[src/rtl/aes_pkg.sv]
// Shared AES decryption types and GF(2^8) helpers used by the inverse round datapath.
// Column/byte order: column 0 is bits [127:96], and the row-0 byte of each column is its top byte.
package aes_pkg;

    typedef logic [127:0] aes_state_t;
    typedef logic [31:0]  aes_word_t;

    localparam logic [7:0] AES_POLY = 8'h1B;

    function automatic logic [7:0] xtime(input logic [7:0] b);
        return {b[6:0], 1'b0} ^ (b[7] ? AES_POLY : 8'h00);
    endfunction

    // Constant multipliers are built from the x2/x4/x8 chain so that
    // each one reduces to a small XOR tree.
    function automatic logic [7:0] gmul9(input logic [7:0] b);
        logic [7:0] x2, x4, x8;
        x2 = xtime(b);
        x4 = xtime(x2);
        x8 = xtime(x4);
        return x8 ^ b;
    endfunction

    function automatic logic [7:0] gmul11(input logic [7:0] b);
        logic [7:0] x2, x4, x8;
        x2 = xtime(b);
        x4 = xtime(x2);
        x8 = xtime(x4);
        return x8 ^ x2 ^ b;
    endfunction

    function automatic logic [7:0] gmul13(input logic [7:0] b);
        logic [7:0] x2, x4, x8;
        x2 = xtime(b);
        x4 = xtime(x2);
        x8 = xtime(x4);
        return x8 ^ x4 ^ b;
    endfunction

    function automatic logic [7:0] gmul14(input logic [7:0] b);
        logic [7:0] x2, x4, x8;
        x2 = xtime(b);
        x4 = xtime(x2);
        x8 = xtime(x4);
        return x8 ^ x4 ^ x2;
    endfunction

    function automatic aes_word_t col(input aes_state_t s, input logic [1:0] i);
        aes_word_t w;
        case (i)
            2'd0:    w = s[127:96];
            2'd1:    w = s[95:64];
            2'd2:    w = s[63:32];
            default: w = s[31:0];
        endcase
        return w;
    endfunction

    function automatic aes_state_t set_col(input aes_state_t s, input logic [1:0] i,
                                           input aes_word_t w);
        aes_state_t r;
        r = s;
        case (i)
            2'd0:    r[127:96] = w;
            2'd1:    r[95:64]  = w;
            2'd2:    r[63:32]  = w;
            default: r[31:0]   = w;
        endcase
        return r;
    endfunction

endpackage

[src/rtl/inv_mix_column.sv]
// Combinational InvMixColumns for one 32-bit column; the top byte of the column is row 0.
module inv_mix_column
    import aes_pkg::*;
(
    input  aes_word_t col_in,
    output aes_word_t col_out
);

    logic [7:0] a0, a1, a2, a3;

    assign a0 = col_in[31:24];
    assign a1 = col_in[23:16];
    assign a2 = col_in[15:8];
    assign a3 = col_in[7:0];

    assign col_out[31:24] = gmul14(a0) ^ gmul11(a1) ^ gmul13(a2) ^ gmul9(a3);
    assign col_out[23:16] = gmul9(a0)  ^ gmul14(a1) ^ gmul11(a2) ^ gmul13(a3);
    assign col_out[15:8]  = gmul13(a0) ^ gmul9(a1)  ^ gmul14(a2) ^ gmul11(a3);
    assign col_out[7:0]   = gmul11(a0) ^ gmul13(a1) ^ gmul9(a2)  ^ gmul14(a3);

endmodule

[src/rtl/inv_mix_add_stage.sv]
// Decryption round stage: AddRoundKey then InvMixColumns (bypassed on the final round), 2-deep valid/ready.
// Optional macro INV_MIX_ADD_STAGE_COUNT_EN adds the blk_count output-transfer counter.
module inv_mix_add_stage
    import aes_pkg::*;
#(
    parameter int PIPE_MID = 1
)
(
    input  logic         clk,
    input  logic         rst,
    input  logic         in_valid,
    output logic         in_ready,
    input  logic [127:0] in_state,
    input  logic [127:0] in_key,
    input  logic         in_last,
    output logic         out_valid,
    input  logic         out_ready,
    output logic [127:0] out_state,
    output logic         out_last
`ifdef INV_MIX_ADD_STAGE_COUNT_EN
    ,
    output logic [31:0]  blk_count
`endif
);

    aes_state_t ark_p0;
    aes_state_t mix_src;
    logic       last_src;
    logic       vld_src;
    aes_state_t mixed;
    aes_word_t  mix_cols [4];
    logic       can_load_p2;

    aes_state_t state_p2;
    logic       last_p2;
    logic       vld_p2;

    assign ark_p0      = in_state ^ in_key;
    assign can_load_p2 = !vld_p2 || out_ready;

    // ---- stage 0 -> 1: AddRoundKey result, registered only when PIPE_MID is set
    generate
        if (PIPE_MID != 0) begin : g_mid
            aes_state_t t_p1;
            logic       last_p1;
            logic       vld_p1;

            always_ff @(posedge clk or posedge rst) begin
                if (rst) begin
                    vld_p1  <= 1'b0;
                    t_p1    <= '0;
                    last_p1 <= 1'b0;
                end else begin
                    if (in_ready) vld_p1 <= in_valid;
                    if (in_valid && in_ready) begin
                        t_p1    <= ark_p0;
                        last_p1 <= in_last;
                    end
                end
            end

            assign in_ready = !vld_p1 || can_load_p2;
            assign mix_src  = t_p1;
            assign last_src = last_p1;
            assign vld_src  = vld_p1;
        end else begin : g_flat
            assign in_ready = can_load_p2;
            assign mix_src  = ark_p0;
            assign last_src = in_last;
            assign vld_src  = in_valid;
        end
    endgenerate

    for (genvar c = 0; c < 4; c++) begin : g_col
        inv_mix_column u_col (
            .col_in  (col(mix_src, 2'(c))),
            .col_out (mix_cols[c])
        );
    end

    always_comb begin
        mixed = '0;
        for (int c = 0; c < 4; c++) begin
            mixed = set_col(mixed, 2'(c), mix_cols[c]);
        end
    end

    // ---- stage 1 -> 2: output register, holds while downstream stalls
    always_ff @(posedge clk or posedge rst) begin
        if (rst) begin
            vld_p2   <= 1'b0;
            state_p2 <= '0;
            last_p2  <= 1'b0;
        end else if (can_load_p2) begin
            vld_p2 <= vld_src;
            if (vld_src) begin
                state_p2 <= last_src ? mix_src : mixed;
                last_p2  <= last_src;
            end
        end
    end

    assign out_valid = vld_p2;
    assign out_state = state_p2;
    assign out_last  = last_p2;

`ifdef INV_MIX_ADD_STAGE_COUNT_EN
    logic [31:0] blk_cnt;

    always_ff @(posedge clk or posedge rst) begin
        if (rst) begin
            blk_cnt <= '0;
        end else if (vld_p2 && out_ready) begin
            blk_cnt <= blk_cnt + 32'd1;
        end
    end

    assign blk_count = blk_cnt;
`endif

endmodule

[config.mk]
export PLATFORM = ihp-sg13g2
export DESIGN_NAME = inv_mix_add_stage
export DESIGN_NICKNAME = d
export VERILOG_FILES = /design/src/rtl/aes_pkg.sv /design/src/rtl/inv_mix_column.sv /design/src/rtl/inv_mix_add_stage.sv
export SDC_FILE = /design/constraint.sdc
export NUM_CORES = 1
export LEC_CHECK = 0
export BUFFER_PORTS_ARGS = -buffer_cell sg13g2_buf_2
export CAP_MARGIN = 20
export CORE_ASPECT_RATIO = 0.8
export CORE_MARGIN = 22
export CORE_UTILIZATION = 45
export CTS_CLUSTER_DIAMETER = 30
export CTS_CLUSTER_SIZE = 4
export DETAILED_ROUTE_END_ITERATION = 16
export GPL_TIMING_DRIVEN = 0
export HOLD_SLACK_MARGIN = 0.1
export PLACE_DENSITY = 0.75
export SYNTH_ARGS = -nofsm -noshare
export SYNTH_HDL_FRONTEND = slang
export SYNTH_SLANG_ARGS = --single-unit
[constraint.sdc]
create_clock -name clk -period 10.1 [get_ports clk]
set_input_delay 2.525 -clock clk [delete_from_list [all_inputs] [get_ports clk]]
set_output_delay 2.525 -clock clk [all_outputs]
set_load 0.1 [all_outputs]
Word-level counts from Yosys, hierarchy flattened. Cells that the tools add are included.

Muxes and demuxes: 49. Bitwise gates (word level): 193. Reductions and logical operators: 6.

Operators by type and width (number): XOR 8 bit (189); two-way mux 5 bit (48); two-way mux 128 bit (1); XOR 128 bit (1); XOR 8 x 5 -> 8 bit (3); zero test 1 bit (2); logical OR 1 bit (2); AND reduction 2 bit (1); logical AND 1 bit (1).

Register bits after elaboration: 260. Input bits: 261. Output and inout port bits: 131.

Logic depth before layout (Yosys ltp). Gate-level depths: netlist of run 1.

Depth after elaboration: 12. Depth in mapped cells: 10. Depth with buffers taken out: 7.

Cells and area by module. A second synthesis of run 1 with hierarchy kept.

Cell total of the unflattened synthesis: 1692. Area, all modules: 35154.0 µm².

Modules (own cells, without submodules): inv_mix_add_stage (instances 1, cells each 824, area an instance 22598.4 µm²); inv_mix_column (instances 4, cells each 217, area an instance 3138.9 µm²).

Least setup slack after synthesis of run 1. No wires, ideal clock.

Kind: in2out. Start: input out_ready. End: output in_ready. Arrival time: 2949 ps. Data required time: 7575 ps. Slack: 4626 ps. Stages on the path: 2. Path buffers: 1. Cell sequence: nand3b_1 buf_1.

Cells in the longest elaborated chain, start to end: 2.

RTL lines: start, declared (line inv_mix_add_stage.sv:17) `input logic out_ready,`; logical OR 1 bit (line inv_mix_add_stage.sv:39) `assign can_load_p2 = !vld_p2 || out_ready;`; logical OR 1 bit (line inv_mix_add_stage.sv:62) `assign in_ready = !vld_p1 || can_load_p2;`; end, declared (line inv_mix_add_stage.sv:12) `output logic in_ready,`.

No other way between the ends.

Final worst setup path of run 1. Same ends and word-level chain as after synthesis.

==> out/results.ini, run 1 <==
[flow_run]
cap_violations = 0

[pwr]
power.static_leakage_nw = 2431
switching_share_pct = 40.08
p_int_mw = 4.990
peak_supply_drop_uv = 3334
powerDensity_nw_per_um2 = 182.3
netSwitchingPower_mw = 3.339
portion_of_total_power_attributed_to_combinational_logic_pct = 50.5
clock_power_share_pct = 26.2
power_frac_seq_pct = 23.3

[timing]
worst_clock_skew_ns = 0.01796
timing.max_slew.rel_slack_pct = 82.99
timing.final.crit_share_pct = 54.66
finalWorstPathRequiredPeriod_ns = 5.521
fmax_mhz = 181.1
setup_ws_ns = 4.579
rsz_0062_raised_after_global_routing = false
drv_fanout = 1
setup_viol_count_final = 0
fin_worst_hold_slack_ns = 0.2795
tightestPinTransition_ns = 0.4266
totalNegativeSetupSlack_ns = 0
finalHoldViolations = 0
timing_max_transition_violations_final = 0

[floorplan]
taps = 0
die_w_um = 358.9
floorplan.io_pins = 392
die_area_sq_um = 106200
rows = 66
fp.coreArea_sq_um = 78440
initial_utilization_pct = 45.53
die_outline_height_um = 296.0

[clocking]
worstSkewPairLatency_ns = 0.34
largest_buffer_count_on_any_clock_path = 3
cts_tree = done
clk_pin_slew_worst_paths_ns = 0.02
cts_sinks = 260
cts_buffers = 101
cts_repair_resize_count = 0
clockRootBuffer = sg13g2_buf_16
hold_buffers = 0
cts.htree.levels = 4
post-cts-setup-buffer-count = 0

[global_route]
grt_antenna_before_repair = 0
vias_in_the_first_global_route = 18300
pin_count_of_the_biggest_net_entering_global_routing = 17
grt_util_all_layers_pct = 12.40
globalRouteOverflowTotal = 0
wire_length_of_the_first_global_routing_pass_um = 148300

[setup_path]
crit_fanout = 3
crit_path_start_kind = input port
cp_data_arrival_time_ns = 3.00
cp_data_required_time_ns = 7.58
kind_of_capture_point_of_the_worst_setup_path = output pin
worst_setup_path_class = input port to output pin

[route]
drt_iter0_markers = 1162
wl_per_cell_um = 35.22
route.metal4.wl_um = 5190
via_count = 17780
routed.top_layer = Metal5
drt_first_pass_iters = 5
via_per_inst = 6.050
routed_wirelength_um = 103500
ant_nets = 0
metal2Wirelength_um = 49310
detailroute.wirelength.metal3_um = 48760
drt_drc_violations_left = 0

[placement]
numPlacedInstances = 2779
place_hpwl_um = 83770
worst_setup_timing_slack_at_the_placement_stage_ns = 4.572
area_after_dpl_sq_um = 40270
place_congestion = 0.5901
buffer_ports.inserted = 391

[final_layout]
layout.cells.most_common_list = sg13g2_xnor2_1 (829), sg13g2_buf_2 (433), sg13g2_buf_1 (307)
synthToLayoutAreaGrowth_pct = 27.97
leading_cell_type_in_the_layout_fill_and_taps_excluded = sg13g2_xnor2_1
area_occupied_by_multi_input_gates_sq_um = 20570
post_route_cells_drive_above_1_share_pct = 20.07
ff_latch_area_sq_um = 12740
stdcell_count = 2939
final_standard_cell_area_without_fillers_sq_um = 45700
finish.net_count = 3143
final.fill_count = 4088
diodes = 0

[synth]
yosys.cell_types.count = 31
netlist_instances = 2248
primary_ff_master_synth = sg13g2_dfrbpq_1
synth_fp_nets = 2509
yosys_register_bits = 260
share_of_synthesized_area_occupied_by_flip_flops_and_latches_pct = 35.67
postSynthAreaPerCell_sq_um = 15.88
synthesis.area_sq_um = 35710
synth_warnings = 1

[worst_hold_path]
worstHoldPathType = register to register

[status]
outcome = finished, violations left
violations = fanout limit

## critical path, cell delays in order
cell and delay, ns:
sg13g2_buf_2 0.07, sg13g2_nand3b_1 0.10, sg13g2_buf_1 0.09, sg13g2_buf_2 0.21
## through the flow
stage / util [%] / total power [mW]
2_1_floorplan: - / 5.150
3_3_place_gp: 50.05 / 5.981
3_5_place_dp: 51.34 / 6.056
4_1_cts: 58.26 / 8.268
5_1_grt: 58.26 / 8.634
6_report: 58.26 / 8.332
## worst paths after layout
| kind | from | end | slack (ns) | depth (start not counted) |
|---|---|---|---|---|
| setup / recovery | out_ready | in_ready | 4.58 | 4 |
| min in group asynchronous | rst | out_state[5] | 2.86 | 4 |
| max in group asynchronous | rst | g_mid.t_p1[78] | 6.33 | 7 |
| setup reg to reg | g_mid.last_p1 | out_state[118] | 7.81 | 11 |
| hold / removal | out_state[65] | out_state[65] | 0.28 | 2 |
| hold reg to reg | out_state[65] | out_state[65] | 0.28 | 2 |
## synth_stat cells (2+ instances only)
master	number	area, sq um
sg13g2_and2_1	3	27.22
sg13g2_nor2_1	26	188.7
sg13g2_or4_1	3	43.55
sg13g2_nor2b_1	2	18.14
sg13g2_a21o_1	2	25.40
sg13g2_nand2_1	261	1894
sg13g2_nand3_1	21	190.5
sg13g2_and3_1	13	165.1
sg13g2_a21oi_1	83	753.0
sg13g2_nand3b_1	3	38.10
sg13g2_inv_1	60	326.6
sg13g2_buf_16	3	136.1
sg13g2_buf_4	8	116.1
sg13g2_buf_1	167	1212
sg13g2_dfrbpq_1	260	12740
sg13g2_o21ai_1	212	1923
sg13g2_buf_2	42	381.0
sg13g2_nor4_1	8	87.09
sg13g2_xor2_1	118	1713
sg13g2_nand2b_1	4	36.29
sg13g2_and4_1	5	72.58
sg13g2_or3_1	5	63.50
sg13g2_a22oi_1	53	575.0
sg13g2_buf_8	9	212.3
sg13g2_nor3_1	12	108.9
sg13g2_xnor2_1	829	12030
sg13g2_mux2_1	32	580.6
## flip-flops by register name (all words and copies together) (netlist names)
signal,count
g_mid.t_p1,128
out_valid,1
out_last,1
g_mid.last_p1,1
g_mid.vld_p1,1
out_state,128
## layer usage
| metal | GRT usage (%) | up-vias |
|---|---|---|
| Metal1 | - | 8669 |
| Metal2 | 28.28 | 8397 |
| Metal3 | 21.22 | 696 |
| Metal4 | 0.7461 | 18 |
| Metal5 | 0.04827 | - |
## logic make-up after synthesis
logic type             after synthesis  synth area share (%)
AND/OR/NAND/NOR                    368                 8.272
multiplexers                        32                 1.626
flip-flops                         260                 35.67
buffers and inverters              290                 6.718
XOR/XNOR                           947                 38.50
AO/OA/AOI/OAI                      351                 9.217
## power by group through the flow
stage / Sequential [mW] / Combinational [mW] / Clock [mW]
after global routing: 1.96 / 4.44 / 2.24
after detailed placement: 1.95 / 4.11 / 0
after floorplan: 2.77 / 2.38 / 0
final: 1.94 / 4.21 / 2.18
after CTS: 1.94 / 4.14 / 2.18
after global placement: 1.97 / 4.01 / 0
## area by class of cell
| cell class | instances | area share [%] |
|---|---|---|
| clock inverters | 47 | 0.6551 |
| multi-input cells | 1698 | 45.02 |
| repair buffers | 531 | 9.986 |
| inverters | 60 | 0.7147 |
| flip-flops and latches | 260 | 27.87 |
| plain buffers | 230 | 4.534 |
| clock buffers | 113 | 11.22 |
Power figures use the tool's default switching activity.
==> run 2, diff against run 1 <==
==> constraint.sdc (replaced) <==
create_clock -name clk -period 5.3 [get_ports clk]
set_input_delay 1.325 -clock clk [delete_from_list [all_inputs] [get_ports clk]]
set_output_delay 1.325 -clock clk [all_outputs]
set_load 0.1 [all_outputs]
==> out/results.ini, run 2 (synthesized netlist as in run 1, its figures left out) <==
[timing]
tightestPinTransition_ns = 0.3969
timing.final.crit_share_pct = 59.66
timing_max_transition_violations_final = 0
rsz_0062_raised_after_global_routing = false
setup_viol_count_final = 0
drv_fanout = 1
setup_ws_ns = 2.138
timing.max_slew.rel_slack_pct = 84.17
fmax_mhz = 316.3
totalNegativeSetupSlack_ns = 0
finalHoldViolations = 0
worst_clock_skew_ns = 0.01267
finalWorstPathRequiredPeriod_ns = 3.162

[placement]
worst_setup_timing_slack_at_the_placement_stage_ns = 1.996
place_hpwl_um = 83390
buffer_ports.inserted = 391
place_congestion = 0.5884

[status]
violations = fanout limit
outcome = finished, violations left

[pwr]
power.static_leakage_nw = 2455
peak_supply_drop_uv = 9890
powerDensity_nw_per_um2 = 341.3

[final_layout]
leading_cell_type_in_the_layout_fill_and_taps_excluded = sg13g2_xnor2_1
diodes = 0
layout.cells.most_common_list = sg13g2_xnor2_1 (829), sg13g2_buf_2 (433), sg13g2_buf_1 (308)
finish.net_count = 3140
post_route_cells_drive_above_1_share_pct = 19.33
synthToLayoutAreaGrowth_pct = 25.86

[floorplan]
die_w_um = 358.9
fp.coreArea_sq_um = 78440
taps = 0
rows = 66
die_outline_height_um = 296.0
initial_utilization_pct = 45.53
floorplan.io_pins = 392
die_area_sq_um = 106200

[setup_path]
worst_r2r_endpoint = out_state[116]
crit_path_start_kind = input port
crit_fanout = 3
timing.rr.start = g_mid.last_p1
timing.reg2reg.setup_slack_ns = 3.12
worst_setup_path_class = input port to output pin
cp_data_arrival_time_ns = 1.84
r2r_cells = 11
cp_data_required_time_ns = 3.97
kind_of_capture_point_of_the_worst_setup_path = output pin

[clocking]
cts_sinks = 260
clockRootBuffer = sg13g2_buf_16
hold_buffers = 0
worstSkewPairLatency_ns = 0.32
clk_pin_slew_worst_paths_ns = 0.02
post-cts-setup-buffer-count = 0
cts_tree = done
cts_repair_resize_count = 0
largest_buffer_count_on_any_clock_path = 3
cts.htree.levels = 4
cts_buffers = 97

[flow_run]
cap_violations = 0

[global_route]
pin_count_of_the_biggest_net_entering_global_routing = 17
wire_length_of_the_first_global_routing_pass_um = 147200
globalRouteOverflowTotal = 0
grt_antenna_before_repair = 0
grt-busiest-layer = Metal2
grt_util_all_layers_pct = 12.34
gr-usage-metal2_pct = 28.29
gr_util_metal3_pct = 21.04
vias_in_the_first_global_route = 18190
global_route.usage.metal4_pct = 0.5290

[route]
drt_first_pass_iters = 5
ant_nets = 0
drt_drc_violations_left = 0
wl_per_cell_um = 35.16
routed_wirelength_um = 102600
via_per_inst = 6.008
via_count = 17530
drt_iter0_markers = 966

[worst_hold_path]
hold-path-cell-count = 2
worst_hold_startpoint = out_state[111]
worstHoldPathType = register to register
holdPathEnd = out_state[111]

-- run 2: cell types whose count changed in the layout (fill, tap and decap cells not counted) --
cell	change
sg13g2_buf_16	-16
sg13g2_inv_1	+4
sg13g2_buf_1	+1
sg13g2_buf_8	+1
sg13g2_inv_2	-11
-- run 2: layer usage --
| layer | up-vias | wire, um |
|---|---|---|
| Metal1 | 8644 | - |
| Metal2 | 8260 | 49360 |
| Metal3 | 611 | 48030 |
| Metal4 | 17 | 4765 |
| Metal5 | - | 451 |
-- run 2: worst max path at each step --
stage,slack (ns),start,endpoint,cells past startpoint
after floorplan,1.55,rst,g_mid.last_p1,1
after global placement,0.45,rst,out_state[113],2
after detailed placement,2.00,out_ready,g_mid.last_p1,10
after CTS,2.13,out_ready,in_ready,4
after global routing,2.11,out_ready,in_ready,4
final,2.14,out_ready,in_ready,4
-- run 2: final cells by class --
cell class / instances / area [sq um]
clock buffers: 98 / 4424
fillers: 4178 / 33490
clock inverters: 40 / 239.5
flip-flops and latches: 260 / 12740
plain buffers: 230 / 2072
inverters: 60 / 328.4
multi-input cells: 1698 / 20570
repair buffers: 532 / 4570
-- run 2: report_power, final --
group	total (mW)	internal, mW	switching [mW]
logic	8.00	2.89	5.11
registers	3.70	3.51	0.192
clock network	3.64	2.69	0.953
total	15.3	9.08	6.26
-- run 2: worst max-delay path, stage by stage --
cell,delay (ns)
sg13g2_buf_2,0.07
sg13g2_nand3b_1,0.07
sg13g2_buf_1,0.12
sg13g2_buf_2,0.24
-- run 2: through the flow --
step / power, mW / hold WS (ns) / instance area, sq um / std cells / util (%)
final: 15.34 / 0.2820 / 44940 / 2918 / 57.30
after global routing: 15.95 / 0.2979 / 44940 / 2918 / 57.30
after CTS: 15.24 / 0.2822 / 44940 / 2918 / 57.30
after detailed placement: 11.54 / 0.2751 / 40280 / 2780 / 51.36
after global placement: 11.36 / 0.2736 / 39260 / 2639 / 50.05
after floorplan: 9.786 / 0.2828 / 35710 / 2248 / -
==> run 3, diff against run 2 <==
--- a/config.mk
+++ b/config.mk
@@ -5,6 +5,7 @@
 export SDC_FILE = /design/constraint.sdc
 export NUM_CORES = 1
 export LEC_CHECK = 0
+export ABC_AREA = 1
 export BUFFER_PORTS_ARGS = -buffer_cell sg13g2_buf_2
 export CAP_MARGIN = 20
 export CORE_ASPECT_RATIO = 0.8
@@ -15,7 +16,7 @@
 export DETAILED_ROUTE_END_ITERATION = 16
 export GPL_TIMING_DRIVEN = 0
 export HOLD_SLACK_MARGIN = 0.1
-export PLACE_DENSITY = 0.75
+export PLACE_DENSITY = 0.76
 export SYNTH_ARGS = -nofsm -noshare
 export SYNTH_HDL_FRONTEND = slang
 export SYNTH_SLANG_ARGS = --single-unit
==> constraint.sdc (replaced) <==
create_clock -name clk -period 2.6 [get_ports clk]
set_input_delay 0.65 -clock clk [delete_from_list [all_inputs] [get_ports clk]]
set_output_delay 0.65 -clock clk [all_outputs]
set_load 0.1 [all_outputs]
==> out/results.ini, run 3 <==
[setup_path]
crit_fanout = 8
worstPathBufferInverterCount = 8
critPathLaunch = out_ready
cp_data_arrival_time_ns = 2.54
crit_path_start_kind = input port
cells_along_the_critical_path = buf_2 -> inv_1 -> nand3_1 -> nand2_1 -> buf_1 -> buf_1 -> buf_1 -> buf_2 -> buf_1 -> buf_1 -> nand2_1 -> o21ai_1
timing.rr.start = out_valid
crit_family = buffers and inverters
worst_setup_path_class = input port to register
critical-path-top-cell-by-count = sg13g2_buf_1
slowest_delay_ns = 0.34
kind_of_capture_point_of_the_worst_setup_path = register
cp_slowest_cell = sg13g2_buf_1
cp_data_required_time_ns = 2.77

[floorplan]
die_area_sq_um = 120200
die_w_um = 382.2
floorplan.io_pins = 392
fp.coreArea_sq_um = 90690
taps = 0
initial_utilization_pct = 45.41
die_outline_height_um = 314.6
rows = 71

[placement]
numPlacedInstances = 3353
place_congestion = 0.5652
place_hpwl_um = 95510
buffer_ports.inserted = 391

[timing]
totalNegativeSetupSlack_ns = 0
timing.max_slew.rel_slack_pct = 77.53
finalWorstPathRequiredPeriod_ns = 2.369
setup_viol_count_final = 0
tightestPinTransition_ns = 0.5634
drv_fanout = 1
finalHoldViolations = 0
fin_worst_hold_slack_ns = 0.2876
worst_clock_skew_ns = 0.04472
rsz_0062_raised_after_global_routing = false
timing_max_transition_violations_final = 0
fmax_mhz = 422.1
timing.final.crit_share_pct = 91.13

[clocking]
cts_sinks = 260
hold_buffers = 0
post-cts-setup-buffer-count = 0
worstSkewPairLatency_ns = 0.35
clk_pin_slew_worst_paths_ns = 0.02
largest_buffer_count_on_any_clock_path = 3
clockRootBuffer = sg13g2_buf_16
cts_buffers = 94
cts_tree = done
cts_repair_resize_count = 0
cts.htree.levels = 4

[route]
ant_nets = 0
wl_per_cell_um = 33.52
drt_first_pass_iters = 5
drt_iter0_markers = 1330
via_count = 20520
routed_wirelength_um = 116600
drt_drc_violations_left = 0
via_per_inst = 5.897

[final_layout]
leading_cell_type_in_the_layout_fill_and_taps_excluded = sg13g2_xnor2_1
stdcell_count = 3480
diodes = 0
layout.cells.most_common_list = sg13g2_xnor2_1 (957), sg13g2_buf_2 (454), sg13g2_nand2_1 (358)
synthToLayoutAreaGrowth_pct = 22.49
postLayoutCoreUtil_pct = 55.62
finish.net_count = 3710
post_route_cells_drive_above_1_share_pct = 19.66

[synth]
synth.area.top_cells = sg13g2_xnor2_1 (34%), sg13g2_dfrbpq_1 (31%), sg13g2_o21ai_1 (7.2%)
synth_largest_type_area_fraction_pct = 33.73
synthMostInstantiatedCell = sg13g2_xnor2_1
synth_fp_nets = 3072
yosys.cell_types.count = 22
postSynthAreaPerCell_sq_um = 14.65
share_of_synthesized_area_occupied_by_flip_flops_and_latches_pct = 30.93
synth.cells.most_frequent = sg13g2_xnor2_1 (957), sg13g2_nand2_1 (358), sg13g2_o21ai_1 (325)
primary_ff_master_synth = sg13g2_dfrbpq_1
synth_top_area_cell = sg13g2_xnor2_1
yosys_register_bits = 260
netlist_instances = 2811
synth_warnings = 1
synthesis.area_sq_um = 41180

[pwr]
powerDensity_nw_per_um2 = 662.4
peak_supply_drop_uv = 15330
power.static_leakage_nw = 2906

[status]
violations = fanout limit
outcome = finished, violations left

[flow_run]
cap_violations = 0

[global_route]
globalRouteOverflowTotal = 0
grt_util_all_layers_pct = 12.32
wire_length_of_the_first_global_routing_pass_um = 165400
pin_count_of_the_biggest_net_entering_global_routing = 17
vias_in_the_first_global_route = 20670
grt_antenna_before_repair = 0

[worst_hold_path]
worstHoldPathType = register to register
worst_hold_startpoint = out_state[122]

-- run 3: cell types whose count changed in the layout (fill, tap and decap cells not counted), sizes merged, moves of 33 or more --
cell,delta
nand2,+137
xnor2,+128
o21ai,+113
inv,+110
nand3,+85
a22oi,-53
nand2b,+43
buf,+33
-- run 3: power breakdown --
group | internal (mW) | switching [mW] | total, mW
logic | 6.85 | 11.7 | 18.5
clock network | 5.46 | 1.89 | 7.35
registers | 7.14 | 0.382 | 7.53
total | 19.5 | 14.0 | 33.4
-- run 3: metrics by stage --
step / total power, mW / worst slack (ns) / area [sq um]
3_5_place_dp: 25.68 / -0.2524 / 45830
3_3_place_gp: 25.26 / -0.1327 / 44740
4_1_cts: 33.18 / 0.1045 / 50440
6_report: 33.42 / 0.2307 / 50450
5_1_grt: 34.86 / 0.08332 / 50450
2_1_floorplan: 21.65 / 0.4191 / 41190
-- run 3: kinds of logic after synthesis --
logic type,after synthesis,share of synthesized area (%)
flops,260,30.93
compound gates,459,10.32
buf+inv,433,9.212
simple gates,576,11.37
xor+xnor,1083,38.17
-- run 3: cell type report --
type	instances	area [sq um]
Timing Repair Buffer	542	4645
Fill cell	4995	40250
Multi-Input combinational cell	2118	24650
Inverter	181	1005
Sequential cell	260	12740
Clock buffer	98	4424
Buffer	252	2796
Clock inverter	29	186.9
-- run 3: final timing paths --
path | endpoint | slack (ns) | cells after the start
min in group asynchronous | out_state[47] | 1.07 | 4
hold reg to reg | out_state[122] | 0.29 | 2
max in group asynchronous | g_mid.t_p1[121] | 0.33 | 8
hold / removal | out_state[122] | 0.29 | 2
setup reg to reg | g_mid.t_p1[16] | 0.45 | 10
setup / recovery | g_mid.t_p1[16] | 0.23 | 12
-- run 3: per-layer routing --
layer	wire [um]	vias up	share of wire, %	GRT usage, %
Metal5	560	-	0.48	0.05328
Metal1	-	10250	-	-
Metal3	52540	835	45	20.44
Metal2	56890	9387	49	29.19
Metal4	6646	44	5.7	0.5458
-- run 3: worst reg2reg max path, stage delays in order, from the launching register on --
cell and delay (ns):
sg13g2_dfrbpq_1 0.20, sg13g2_nand3_1 0.16, sg13g2_nand2_1 0.06, sg13g2_buf_1 0.11, sg13g2_buf_1 0.34, sg13g2_buf_1 0.34
sg13g2_buf_2 0.30, sg13g2_buf_1 0.19, sg13g2_buf_1 0.18, sg13g2_nand2_1 0.08, sg13g2_o21ai_1 0.05
